[src/rtl/display_pkg.sv]
// Shared definitions for the multiplexed 7-segment display scanner.
//
// Contents:
//   SEG_0..SEG_9  active-low segment patterns {g,f,e,d,c,b,a} for the decimal digits
//   SEG_OFF       all segments dark
//   SEG_DASH      middle bar only, shown for nibbles 10..15
//   scan_state_e  scan FSM states (used only when SCAN_GUARD_EN is defined)
//   CLOG2         ceiling log2, never less than 1, for sizing counters and indices
package display_pkg;

    localparam logic [6:0] SEG_0    = 7'h40;
    localparam logic [6:0] SEG_1    = 7'h79;
    localparam logic [6:0] SEG_2    = 7'h24;
    localparam logic [6:0] SEG_3    = 7'h30;
    localparam logic [6:0] SEG_4    = 7'h19;
    localparam logic [6:0] SEG_5    = 7'h12;
    localparam logic [6:0] SEG_6    = 7'h02;
    localparam logic [6:0] SEG_7    = 7'h78;
    localparam logic [6:0] SEG_8    = 7'h00;
    localparam logic [6:0] SEG_9    = 7'h10;
    localparam logic [6:0] SEG_OFF  = 7'h7F;
    localparam logic [6:0] SEG_DASH = 7'h3F;

    typedef enum logic {
        SHOW  = 1'b0,
        GUARD = 1'b1
    } scan_state_e;

    // Ceiling log2, clamped to 1 so a single-entry range still gets a 1-bit vector.
    function automatic int CLOG2(input int value);
        int result;
        result = 0;
        for (int i = 0; i < 31; i++) begin
            if ((1 << i) < value) begin
                result = i + 1;
            end
        end
        return (result < 1) ? 1 : result;
    endfunction

endpackage

[src/rtl/bcd_to_seg7.sv]
// Combinational BCD to 7-segment decoder, active-low outputs.
//
// Ports:
//   bcd  in   4  digit value; 0..9 decode normally, 10..15 show a dash
//   seg  out  7  {g,f,e,d,c,b,a}, 0 = segment lit
module bcd_to_seg7
    import display_pkg::*;
(
    input  logic [3:0] bcd,
    output logic [6:0] seg
);

    always_comb begin
        seg = SEG_DASH;
        case (bcd)
            4'd0:    seg = SEG_0;
            4'd1:    seg = SEG_1;
            4'd2:    seg = SEG_2;
            4'd3:    seg = SEG_3;
            4'd4:    seg = SEG_4;
            4'd5:    seg = SEG_5;
            4'd6:    seg = SEG_6;
            4'd7:    seg = SEG_7;
            4'd8:    seg = SEG_8;
            4'd9:    seg = SEG_9;
            default: seg = SEG_DASH;
        endcase
    end

endmodule

[src/rtl/bcd_display_scan.sv]
// Multiplexed 7-segment display driver. Scans N BCD digits one at a time onto
// shared segment lines with one-hot active-low anodes. The whole BCD bus is
// snapshotted once per frame so a rippling counter upstream never tears the
// displayed value.
//
// Ports:
//   clk          in   1     system clock, rising edge
//   rst          in   1     asynchronous reset, active low
//   bcd_in       in   N*4   packed digits, digit 0 in [3:0]
//   dp_in        in   N     per-digit decimal point request, 1 = lit
//   blank_lz     in   1     1 = suppress leading zeros (sampled live)
//   seg          out  7     {g,f,e,d,c,b,a}, active low, registered
//   dp           out  1     decimal point, active low, registered
//   an           out  N     anode enables, active-low one-hot, registered
//   digit_idx    out  IW    digit currently shown on an/seg
//   frame_start  out  1     one-cycle pulse when a snapshot is taken
//
// Build option: define SCAN_GUARD_EN to insert GUARD_CYCLES blanking cycles
// between digits (suppresses ghosting on slow anode drivers). Without it the
// scan advances straight from digit to digit and GUARD_CYCLES is unused.
//
// Scan FSM (SCAN_GUARD_EN only):
//   state | meaning
//   SHOW  | current digit lit, prescaler running
//   GUARD | all anodes off, prescaler held at 0, guard counter running
module bcd_display_scan
    import display_pkg::*;
#(
    parameter  int N            = 3,
    parameter  int REFRESH_DIV  = 50000,
    parameter  int GUARD_CYCLES = 8,
    localparam int IW           = CLOG2(N)
) (
    input  logic            clk,
    input  logic            rst,
    input  logic [N*4-1:0]  bcd_in,
    input  logic [N-1:0]    dp_in,
    input  logic            blank_lz,
    output logic [6:0]      seg,
    output logic            dp,
    output logic [N-1:0]    an,
    output logic [IW-1:0]   digit_idx,
    output logic            frame_start
);

    localparam int            DW       = CLOG2(REFRESH_DIV);
    localparam logic [DW-1:0] DIV_LAST = DW'(REFRESH_DIV - 1);
    localparam logic [IW-1:0] IDX_LAST = IW'(N - 1);

    if (N < 1 || REFRESH_DIV < 2 || GUARD_CYCLES < 1) begin : g_bad_param
        $error("bcd_display_scan: parameter out of range");
    end

    logic [DW-1:0]  div_cnt_q, div_cnt_d;
    logic [IW-1:0]  idx_q, idx_d;
    logic [N*4-1:0] snap_q, snap_d;
    logic [N-1:0]   dp_snap_q, dp_snap_d;
    logic [N-1:0]   an_q, an_d;
    logic [6:0]     seg_q, seg_d;
    logic           dp_q, dp_d;
    logic [IW-1:0]  digit_idx_q, digit_idx_d;
    logic           frame_start_q, frame_start_d;

    logic           tick;
    logic           in_show;
    logic           take_snap;
    logic [IW-1:0]  next_idx;
    logic [3:0]     cur_digit;
    logic           cur_dp;
    logic           cur_zero_above;
    logic [6:0]     cur_seg;

    assign tick     = (div_cnt_q == DIV_LAST);
    assign next_idx = (idx_q == IDX_LAST) ? '0 : idx_q + 1'b1;

`ifdef SCAN_GUARD_EN
    localparam int            GW         = CLOG2(GUARD_CYCLES);
    localparam logic [GW-1:0] GUARD_LAST = GW'(GUARD_CYCLES - 1);

    scan_state_e    state_q, state_d;
    logic [GW-1:0]  guard_cnt_q, guard_cnt_d;

    always_comb begin
        state_d     = state_q;
        guard_cnt_d = guard_cnt_q;
        div_cnt_d   = div_cnt_q;
        idx_d       = idx_q;
        case (state_q)
            SHOW: begin
                if (tick) begin
                    state_d     = GUARD;
                    guard_cnt_d = '0;
                    div_cnt_d   = '0;
                end else begin
                    div_cnt_d = div_cnt_q + 1'b1;
                end
            end
            GUARD: begin
                div_cnt_d = '0;
                if (guard_cnt_q == GUARD_LAST) begin
                    state_d = SHOW;
                    idx_d   = next_idx;
                end else begin
                    guard_cnt_d = guard_cnt_q + 1'b1;
                end
            end
            default: state_d = SHOW;
        endcase
    end

    always_ff @(posedge clk or negedge rst) begin
        if (!rst) begin
            state_q     <= SHOW;
            guard_cnt_q <= '0;
        end else begin
            state_q     <= state_d;
            guard_cnt_q <= guard_cnt_d;
        end
    end

    assign in_show = (state_q == SHOW);
`else
    always_comb begin
        div_cnt_d = tick ? '0 : div_cnt_q + 1'b1;
        idx_d     = tick ? next_idx : idx_q;
    end

    assign in_show = 1'b1;
`endif

    // Snapshot at the very first prescaler cycle of digit 0, so a frame always
    // shows one coherent counter value.
    assign take_snap     = in_show && (idx_q == '0) && (div_cnt_q == '0);
    assign snap_d        = take_snap ? bcd_in : snap_q;
    assign dp_snap_d     = take_snap ? dp_in : dp_snap_q;
    assign frame_start_d = take_snap;

    // Digit mux plus leading-zero detection: a digit counts as a leading zero
    // when it and every more significant snapshot digit are zero.
    always_comb begin
        logic all_zero;
        all_zero       = 1'b1;
        cur_digit      = '0;
        cur_dp         = 1'b0;
        cur_zero_above = 1'b0;
        for (int i = N - 1; i >= 0; i--) begin
            all_zero = all_zero && (snap_q[i*4 +: 4] == 4'd0);
            if (idx_q == IW'(i)) begin
                cur_digit      = snap_q[i*4 +: 4];
                cur_dp         = dp_snap_q[i];
                cur_zero_above = all_zero;
            end
        end
    end

    bcd_to_seg7 u_dec (
        .bcd (cur_digit),
        .seg (cur_seg)
    );

    // Blanked leading zeros keep their anode and dp so brightness stays uniform.
    always_comb begin
        an_d        = ~(N'(1) << idx_q);
        seg_d       = (blank_lz && (idx_q != '0) && cur_zero_above) ? SEG_OFF : cur_seg;
        dp_d        = ~cur_dp;
        digit_idx_d = idx_q;
        if (!in_show) begin
            an_d  = '1;
            seg_d = SEG_OFF;
            dp_d  = 1'b1;
        end
    end

    always_ff @(posedge clk or negedge rst) begin
        if (!rst) begin
            div_cnt_q     <= '0;
            idx_q         <= '0;
            snap_q        <= '0;
            dp_snap_q     <= '0;
            an_q          <= '1;
            seg_q         <= SEG_OFF;
            dp_q          <= 1'b1;
            digit_idx_q   <= '0;
            frame_start_q <= 1'b0;
        end else begin
            div_cnt_q     <= div_cnt_d;
            idx_q         <= idx_d;
            snap_q        <= snap_d;
            dp_snap_q     <= dp_snap_d;
            an_q          <= an_d;
            seg_q         <= seg_d;
            dp_q          <= dp_d;
            digit_idx_q   <= digit_idx_d;
            frame_start_q <= frame_start_d;
        end
    end

    assign an          = an_q;
    assign seg         = seg_q;
    assign dp          = dp_q;
    assign digit_idx   = digit_idx_q;
    assign frame_start = frame_start_q;

endmodule

[config.mk]
export PLATFORM = ihp-sg13g2
export DESIGN_NAME = bcd_display_scan
export DESIGN_NICKNAME = d
export VERILOG_FILES = /design/src/rtl/display_pkg.sv /design/src/rtl/bcd_to_seg7.sv /design/src/rtl/bcd_display_scan.sv
export SDC_FILE = /design/constraint.sdc
export NUM_CORES = 1
export LEC_CHECK = 0
export ABC_CLOCK_PERIOD_IN_PS = 3600
export BUFFER_PORTS_ARGS = -buffer_cell sg13g2_buf_2
export CORE_UTILIZATION = 35
export CTS_CLUSTER_SIZE = 7
export DETAILED_ROUTE_END_ITERATION = 8
export PLACE_DENSITY = 0.56
export SLEW_MARGIN = 5
export SYNTH_ARGS = -nofsm -noshare
export SYNTH_HDL_FRONTEND = slang
export SYNTH_SLANG_ARGS = --single-unit
[constraint.sdc]
create_clock -name clk -period 3.6 [get_ports clk]
set_input_delay 0.18 -clock clk [delete_from_list [all_inputs] [get_ports clk]]
set_output_delay 0.18 -clock clk [all_outputs]
set_load 0.03 [all_outputs]
# After elaboration in Yosys (flattened, before gate mapping)
# Memory sizes are Yosys's and may differ from the RTL's.
# Cells that the tools add are included.
[op_classes]
shift = 1
muxes = 12
add_sub_neg = 2
eq_ne = 3
reduce_logical = 11
n_bitwise = 2
[ops]
columns = ["operator", "n"]
rows = [
  ["$add A16 B1 Y16 const B", 1],
  ["$eq A16 B16 Y1 const B", 1],
  ["$logic_not A16 Y1", 1],
  ["$mux W16", 1],
  ["$logic_not A4 Y1", 3],
  ["$mux W4", 3],
  ["$mux W7", 1],
  ["$mux W1", 6],
  ["$logic_and A1 B1 Y1", 5],
  ["$not A3 Y3", 1],
  ["$shl A1 B2 Y3 const A", 1],
  ["$add A2 B1 Y2 const B", 1],
  ["$eq A2 B1 Y1 const B", 1],
  ["$eq A2 B2 Y1 const B", 1],
  ["$logic_not A2 Y1", 1],
  ["$mux W2", 1],
  ["$reduce_bool A2 Y1", 1],
  ["$not A1 Y1", 1],
]
[word_totals]
n_memories = 1
output_inout_bits = 14
romBits = 112
in_bits = 18
regBits = 47
[mem_list]
columns = ["name", "words", "word_bits", "read_ports", "rd_ports_with_merged_regs", "wr", "line_no", "text"]
rows = [
  ["(name not given)", 16, 7, 1, 0, 0, "bcd_to_seg7.sv:15", "case (bcd)"],
]

# Depth between registers and ports, before layout
# Gate-level depths: netlist of run 1.
[logic_depth]
depth_word = 6
depth_mapped = 7
depth_no_buf = 5

# Modules after synthesis
# From an unflattened synthesis of run 1, not the netlist that was laid out.
[hier_totals]
cells_unflattened = 191
area_unflattened_um2 = 3879.1
[by_module_without_submodules]
columns = ["module", "instances", "seq_area_each_um2", "area_per_inst_um2", "cells_per_inst"]
rows = [
  ["bcd_display_scan", 1, 2302.5, 3657.8, 169],
  ["bcd_to_seg7", 1, 0.0, 221.3, 22],
]

# Least setup slack after synthesis of run 1
# OpenSTA, ideal clock, no wires.
[synth_timing]
path_type = "reg2reg"
from = "reg idx_q[0] (netlist: digit_idx_d[0])"
to = "reg snap_q[4]"
setup_ps = 122
t_arrival_ps = 1158
path_stages_with_launch = 6
t_required_ps = 3478
path_slack_ps = 2321
path_buffers = 1
cell_sequence = "dfrbpq_1 -> nor4_2 -> nand4_1 -> nor4_2 -> buf_8 -> mux2_1"
[synth_via]
elab_chain_len = 2
[synth_lines]
columns = ["item", "line_no", "text"]
rows = [
  ["start: declaration", "bcd_display_scan.sv:55", "logic [IW-1:0] idx_q, idx_d;"],
  ["start signal: assignment", "bcd_display_scan.sv:187", "idx_q <= idx_d;"],
  ["$logic_not A2 Y1", "bcd_display_scan.sv:133", "assign take_snap = in_show && (idx_q == '0) && (div_cnt_q == '0);"],
  ["$logic_and A1 B1 Y1", "bcd_display_scan.sv:133", ""],
  ["via frame_start_d", "bcd_display_scan.sv:62", "logic frame_start_q, frame_start_d;"],
  ["end signal: assignment", "bcd_display_scan.sv:188", "snap_q <= snap_d;"],
  ["end: declaration", "bcd_display_scan.sv:56", "logic [N*4-1:0] snap_q, snap_d;"],
]
# The timed path passes the listed nets, and every way through them passes these cells.
# A chain may end at the register's enable or synchronous reset.

# Worst setup path after layout of run 1
[layout_timing]
from = "reg idx_q[1] (netlist: digit_idx_d[1])"
to = "reg seg_q[3] (netlist: seg[3])"
[layout_via]
elab_chain_len = 6
word_cells_on_any_way = 14
[layout_lines]
columns = ["item", "line_no", "text"]
rows = [
  ["$eq A2 B2 Y1", "bcd_display_scan.sv:148", "if (idx_q == IW'(i)) begin"],
  ["$mux W4 or $mux W1 (tied branches) (3 in series)", "bcd_display_scan.sv:148", ""],
  ["$mem_v2 Z16 W7 or $logic_and A1 B1 Y1 (tied branches)", "n/a", ""],
  ["$mux W7 *", "bcd_display_scan.sv:164", "seg_d = (blank_lz && (idx_q != '0) && cur_zero_above) ? SEG_OFF : cur_seg;"],
  ["end signal: assignment", "bcd_display_scan.sv:191", "seg_q <= seg_d;"],
  ["end: declaration", "bcd_display_scan.sv:59", "logic [6:0] seg_q, seg_d;"],
]
# Every way passes the cells marked *; elsewhere a longest branch is shown, timed or not.

==> results.sh, run 1 <==
export IMPL_status="complete, no violations"
export IMPL_slew_headroom=0.885
export IMPL_dieArea_um2=19500
export IMPL_synth_distinct_cells=25
export IMPL_firstDrtPassIters=4
export IMPL_final_cell_mix="dfrbpq_1 (47), buf_2 (31), inv_1 (16)"
export IMPL_endpoint_kind="register"
export IMPL_holdWs_ps=110
export IMPL_min_period_over_period=0.377
export IMPL_clock_skew_ps=6.21
export IMPL_drc=0
export IMPL_num_tap_cells=0
export IMPL_port_buffers=31
export IMPL_grt_pass1_wl_um=9120
export IMPL_rows=27
export IMPL_clkTransAtPathRegs_ps=40
export IMPL_cp_arrival_ps=1460
export IMPL_finalNetCount=250
export IMPL_ir_drop_v=0.00325
export IMPL_cts_tree="done"
export IMPL_criticalPathCategory="register to register"
export IMPL_wire_per_inst_um=23.9
export IMPL_grt_max_degree=9
export IMPL_place_ws_ps=2220
export IMPL_vias_per_cell=6.03
export IMPL_syn_area_um2=3840
export IMPL_numCtsBuffers=9
export IMPL_cp_max_fo=8
export IMPL_cts_path_max_buffers=2
export IMPL_cts_hold_buf=0
export IMPL_postSynthCellCount=182
export IMPL_finalSetupViolCount=0
export IMPL_die_w_um=140
export IMPL_avgSynthCellArea_um2=21.1
export IMPL_grt_setup_unrepaired="false"
export IMPL_setup_slack_ps=2240
export IMPL_io_pins=32
export IMPL_yosysSeqAreaShare=0.600
export IMPL_fmax_mhz=737
export IMPL_areaGrowthSynthToFinish_pct=12.0
export IMPL_post_dp_hpwl_um=4160
export IMPL_num_vias=1392
export IMPL_cts_resized_gates=0
export IMPL_setup_tns_ps=0
export IMPL_ant_nets=0
export IMPL_final_cells=231
export IMPL_drive_gt1_frac=0.238
export IMPL_clock_sinks=47
export IMPL_crit_start="digit_idx_d[1]$_DFFE_PN0P_"
export IMPL_root_buffer="buf_4"
export IMPL_finalHoldViolations=0
export IMPL_nFillCells=651
export IMPL_htree_levels=3
export IMPL_yosys_warnings=1
export IMPL_clock_latency_ps=230
export IMPL_initial_utilization=0.361
export IMPL_die_y_um=140
export IMPL_drt_wl_total_um=5530
export IMPL_syn_nets=200
export IMPL_maxCapViolCount=0
export IMPL_core_um2=10600
export IMPL_regToRegStartpoint="digit_idx_d[1]$_DFFE_PN0P_"
export IMPL_antenna_found_initial=0
export IMPL_gr_usage_all_layers=0.0426
export IMPL_cts_setup_buffers=0
export IMPL_drt_iter0_markers=52
export IMPL_power_leakage_uw=0.415
export IMPL_worstPathRequired_ps=3700
export IMPL_worst_setup_path_start_kind="register"
export IMPL_final_max_slew_viol_count=0
export IMPL_ys_ff_latch=47
export IMPL_powerDensity_nw_per_um2=223
export IMPL_worst_slew_pin_slew_ps=288
export IMPL_fin_total_pwr_uw=957
export IMPL_gp_congestion=0.478
export IMPL_drv_fanout=0
export IMPL_hp_class="primary input to async pin"
export IMPL_final_common_cell="dfrbpq_1"
export IMPL_post_route_min_period_ps=1360
export IMPL_grt_pass1_vias=1501
export IMPL_placed_cells=221
export IMPL_antennaDiodeCount=0
export IMPL_overflow=0
-- power breakdown --
part	switching, uW	internal (uW)	total (uW)
clock network	109	92.6	202
logic	24.9	20.5	45.4
registers	4.58	705	710
total	139	818	957
-- worst paths after layout --
kind,end,slack (ps),cells after the start
worst max-delay path,seg[3]$_DFF_PN1_,2240,7
worst min-delay path,frame_start$_DFF_PN0_,110,1
worst max register to register,seg[3]$_DFF_PN1_,2240,7
worst min register to register,digit_idx[1]$_DFF_PN0_,300,0
max in group asynchronous,seg[3]$_DFF_PN1_,2730,4
min in group clk,snap_q[8]$_DFFE_PN0P_,140,2
-- cell type report --
| cell class | instances | area [um^2] | area share |
|---|---|---|---|
| timing repair buffer | 44 | 376 | 0.0875 |
| clock inverter | 1 | 5.44 | 0.00127 |
| multi-input combinational | 115 | 1400 | 0.326 |
| sequential | 47 | 2300 | 0.536 |
| inverter | 15 | 81.6 | 0.0190 |
| clock buffer | 9 | 131 | 0.0304 |
-- logic make-up after synthesis --
family	synth area share
AND/OR/NAND/NOR	0.155
flip-flops	0.600
multiplexers	0.103
buffers and inverters	0.0350
AO/OA/AOI/OAI	0.0463
XOR/XNOR	0.0606
-- cell usage after synthesis --
cell      number  area share
nor4_2         5       0.028
a21oi_1        7       0.017
dfrbpq_1      47        0.60
xnor2_1        9       0.034
nor2b_1        4      0.0095
inv_1         15       0.021
a22oi_1        5       0.014
xor2_1         7       0.026
or2_1          1      0.0024
mux2_2         7       0.036
buf_1          4      0.0076
o21ai_1        5       0.012
nand2b_1       3      0.0071
and2_1         4      0.0095
buf_8          1      0.0061
nor3_2         2      0.0085
nor3_1         2      0.0047
mux2_1        14       0.066
nor2_1        13       0.025
nand2_1       12       0.023
nand4_1        6       0.017
nand3_1        5       0.012
a221oi_1       1      0.0038
nor4_1         2      0.0057
nor2b_2        1      0.0033
-- worst max-delay path, cell delays in order (launching register included) --
cell	delay, ps
dfrbpq_1	260
buf_1	190
mux2_1	200
a22oi_1	110
buf_1	170
nand2b_1	120
a21oi_1	70
nor3_1	100
-- stage by stage --
step	instance area [um^2]	util
2_1_floorplan	3840	-
3_3_place_gp	4160	0.391
3_5_place_dp	4160	0.391
4_1_cts	4290	0.404
5_1_grt	4290	0.404
6_report	4290	0.404
-- layer usage --
metal	global-route usage	wire [um]
Metal2	0.0982	2680
Metal5	0	3
Metal4	0	6
Metal3	0.0748	2840
-- sequential cells by signal, indices dropped and copies added (netlist names) --
signal       flops
div_cnt_q       16
snap_q          12
seg              7
an               3
dp_snap_q        3
digit_idx        2
digit_idx_d      2
dp               1
frame_start      1
No activity file was read; power rests on OpenSTA's default activity.
==> run 2, diff against run 1 <==
--- a/config.mk
+++ b/config.mk
@@ -5,12 +5,13 @@
 export SDC_FILE = /design/constraint.sdc
 export NUM_CORES = 1
 export LEC_CHECK = 0
-export ABC_CLOCK_PERIOD_IN_PS = 3600
+export ABC_AREA = 1
+export ABC_CLOCK_PERIOD_IN_PS = 1150
 export BUFFER_PORTS_ARGS = -buffer_cell sg13g2_buf_2
 export CORE_UTILIZATION = 35
 export CTS_CLUSTER_SIZE = 7
 export DETAILED_ROUTE_END_ITERATION = 8
-export PLACE_DENSITY = 0.56
+export PLACE_DENSITY = 0.59
 export SLEW_MARGIN = 5
 export SYNTH_ARGS = -nofsm -noshare
 export SYNTH_HDL_FRONTEND = slang
==> constraint.sdc (replaced) <==
create_clock -name clk -period 1.15 [get_ports clk]
set_input_delay 0.0575 -clock clk [delete_from_list [all_inputs] [get_ports clk]]
set_output_delay 0.0575 -clock clk [all_outputs]
set_load 0.03 [all_outputs]
==> run 2 against run 1 <==
Against the previous run: critical path type unchanged; flip-flop and latch count unchanged; setup slack got worse by 2300 ps; non-clock buffer count up 41; register-to-register slack got worse by 2300 ps; first-iteration DRC count rose by 81%; clock power increased to 3.4 times the previous value; core utilization rose by 7.5 points; combinational power rose to 3.2 times the previous value; global-route usage hardly changed; critical path depth up 2; the flow now finishes with violations (negative setup slack); wire length rose by 6.1%.
==> results.sh, run 2 <==
export IMPL_core_um2=10000
export IMPL_hp_class="primary input to register"
export IMPL_drt_wl_total_um=5870
export IMPL_fin_total_pwr_uw=3060
export IMPL_synthFlopType="dfrbpq_1"
export IMPL_fmax_mhz=830
export IMPL_yosysSeqAreaShare=0.623
export IMPL_clock_sinks=47
export IMPL_cp_arrival_ps=1320
export IMPL_vias_per_cell=5.23
export IMPL_ant_nets=0
export IMPL_synth_distinct_cells=22
export IMPL_clock_skew_ps=6.21
export IMPL_power_leakage_uw=0.351
export IMPL_finalHoldViolations=0
export IMPL_cts_path_max_buffers=2
export IMPL_post_synth_top_area_fraction=0.623
export IMPL_metal3WireLength_um=2710
export IMPL_cp_max_fo=3
export IMPL_io_pins=32
export IMPL_initial_utilization=0.368
export IMPL_violations="negative setup slack"
export IMPL_root_buffer="buf_4"
export IMPL_slew_headroom=0.908
export IMPL_grt_max_degree=9
export IMPL_syn_area_um2=3700
export IMPL_synth_common_cells="dfrbpq_1 (47), inv_1 (35), nor2_1 (25)"
export IMPL_gp_congestion=0.474
export IMPL_worst_setup_path_start_kind="register"
export IMPL_final_max_slew_viol_count=0
export IMPL_setup_slack_ps=-55.0
export IMPL_rows=26
export IMPL_yosysTopAreaCell="dfrbpq_1"
export IMPL_drive_gt1_frac=0.287
export IMPL_yosys_warnings=1
export IMPL_drv_fanout=0
export IMPL_maxCapViolCount=0
export IMPL_wire_per_inst_um=19.6
export IMPL_ys_ff_latch=47
export IMPL_largest_reg_flops=16
export IMPL_synth_most_common_cell="dfrbpq_1"
export IMPL_endpoint_kind="register"
export IMPL_holdWs_ps=17.8
export IMPL_numCtsBuffers=9
export IMPL_num_tap_cells=0
export IMPL_areaGrowthSynthToFinish_pct=30.3
export IMPL_powerDensity_nw_per_um2=635
export IMPL_htree_levels=3
export IMPL_grt_pass1_wl_um=9290
export IMPL_num_vias=1569
export IMPL_grt_pass1_vias=1640
export IMPL_postSynthCellCount=202
export IMPL_synthTopCellsByArea="dfrbpq_1 (62%), mux2_1 (5.4%), inv_1 (5.2%)"
export IMPL_setup_tns_ps=-132
export IMPL_firstDrtPassIters=4
export IMPL_die_y_um=138
export IMPL_overflow=0
export IMPL_drt_iter0_markers=94
export IMPL_die_w_um=138
export IMPL_final_cell_mix="dfrbpq_1 (41), buf_1 (41), buf_2 (38)"
export IMPL_antenna_found_initial=0
export IMPL_gr_usage_all_layers=0.0429
export IMPL_grt_setup_unrepaired="true"
export IMPL_avgSynthCellArea_um2=18.3
export IMPL_min_period_over_period=1.05
export IMPL_dieArea_um2=19000
export IMPL_post_route_min_period_ps=1200
export IMPL_wl_metal2_um=3110
export IMPL_finalSetupViolCount=3
export IMPL_clock_latency_ps=230
export IMPL_worstPathRequired_ps=1260
export IMPL_status="complete, but fails checks"
export IMPL_clkTransAtPathRegs_ps=50
export IMPL_cts_tree="done"
export IMPL_antennaDiodeCount=0
export IMPL_syn_nets=220
export IMPL_port_buffers=31
export IMPL_worst_slew_pin_slew_ps=232
export IMPL_regMostFlops="div_cnt_q"
export IMPL_criticalPathCategory="register to register"
export IMPL_drc=0
export IMPL_place_ws_ps=-51.3
export IMPL_post_dp_hpwl_um=4520
export IMPL_metal4_length_um=49
export IMPL_ir_drop_v=0.00626
export IMPL_finalNetCount=314
[run 2: power breakdown]
part / internal, uW / switching [uW]
Sequential: 2210 / 12.4
Clock: 339 / 353
Combinational: 67.6 / 79.2
[run 2: cell families after synthesis]
family          Yosys count  synth area share
flops                    47             0.623
mux                      11            0.0540
compound gates           18            0.0442
xor+xnor                  7            0.0275
simple gates             82             0.196
buf+inv                  37            0.0554
[run 2: what timing repair did]
action / 4_1_cts / 5_1_grt
endpoints found under the hold margin: 0 / 6
hold buffers: 0 / 6
endpoints found under the setup margin: 15 / 27
setup buffers: 0 / 5
resized for setup: 4 / 34
pin swaps: 1 / 8
[run 2: worst paths after layout]
check | to | cells past startpoint | from | slack [ps]
worst max register to register | div_cnt_q[15]$_DFF_PN0_ | 9 | div_cnt_q[0]$_DFF_PN0_ | -50
max in group asynchronous | div_cnt_q[4]$_DFF_PN0_ | 3 | rst | 690
worst max-delay path | div_cnt_q[15]$_DFF_PN0_ | 9 | div_cnt_q[0]$_DFF_PN0_ | -50
worst min register to register | an[0]$_DFF_PN1_ | 1 | digit_idx_d[1]$_DFFE_PN0P_ | 290
min in group asynchronous | snap_q[3]$_DFFE_PN0P_ | 1 | rst | 30
worst min-delay path | dp_snap_q[1]$_DFFE_PN0P_ | 2 | dp_in[1] | 20
[run 2: layer usage]
layer / track usage / up-vias / share of wire
Metal5: 0 / - / 0
Metal3: 0.0743 / 10 / 0.46
Metal4: 0 / 0 / 0.0083
Metal2: 0.100 / 674 / 0.53
Metal1: - / 885 / -
[run 2: through the flow]
stage / area [um^2] / std cells / util
3_3_place_gp: 4300 / 274 / 0.428
2_1_floorplan: 3700 / 202 / -
3_5_place_dp: 4300 / 274 / 0.428
5_1_grt: 4820 / 300 / 0.479
6_report: 4820 / 300 / 0.479
4_1_cts: 4490 / 289 / 0.447
[run 2: critical path, stage by stage, from the launching register on]
cell and delay, ps:
dfrbpq_2 190, nand2_2 60, nor3_2 80, nand4_1 170
nor3_2 110, nand3_1 130, nor3_2 140, nand2_2 90
nand2b_2 40, nor2b_2 90
[run 2: area by class of cell]
class,count,area (um^2)
fillers,603,5230
flip-flops and latches,47,2310
multi-input cells,118,1260
repair buffers,85,865
inverters,35,203
clock buffers,14,167
clock inverters,1,5.44
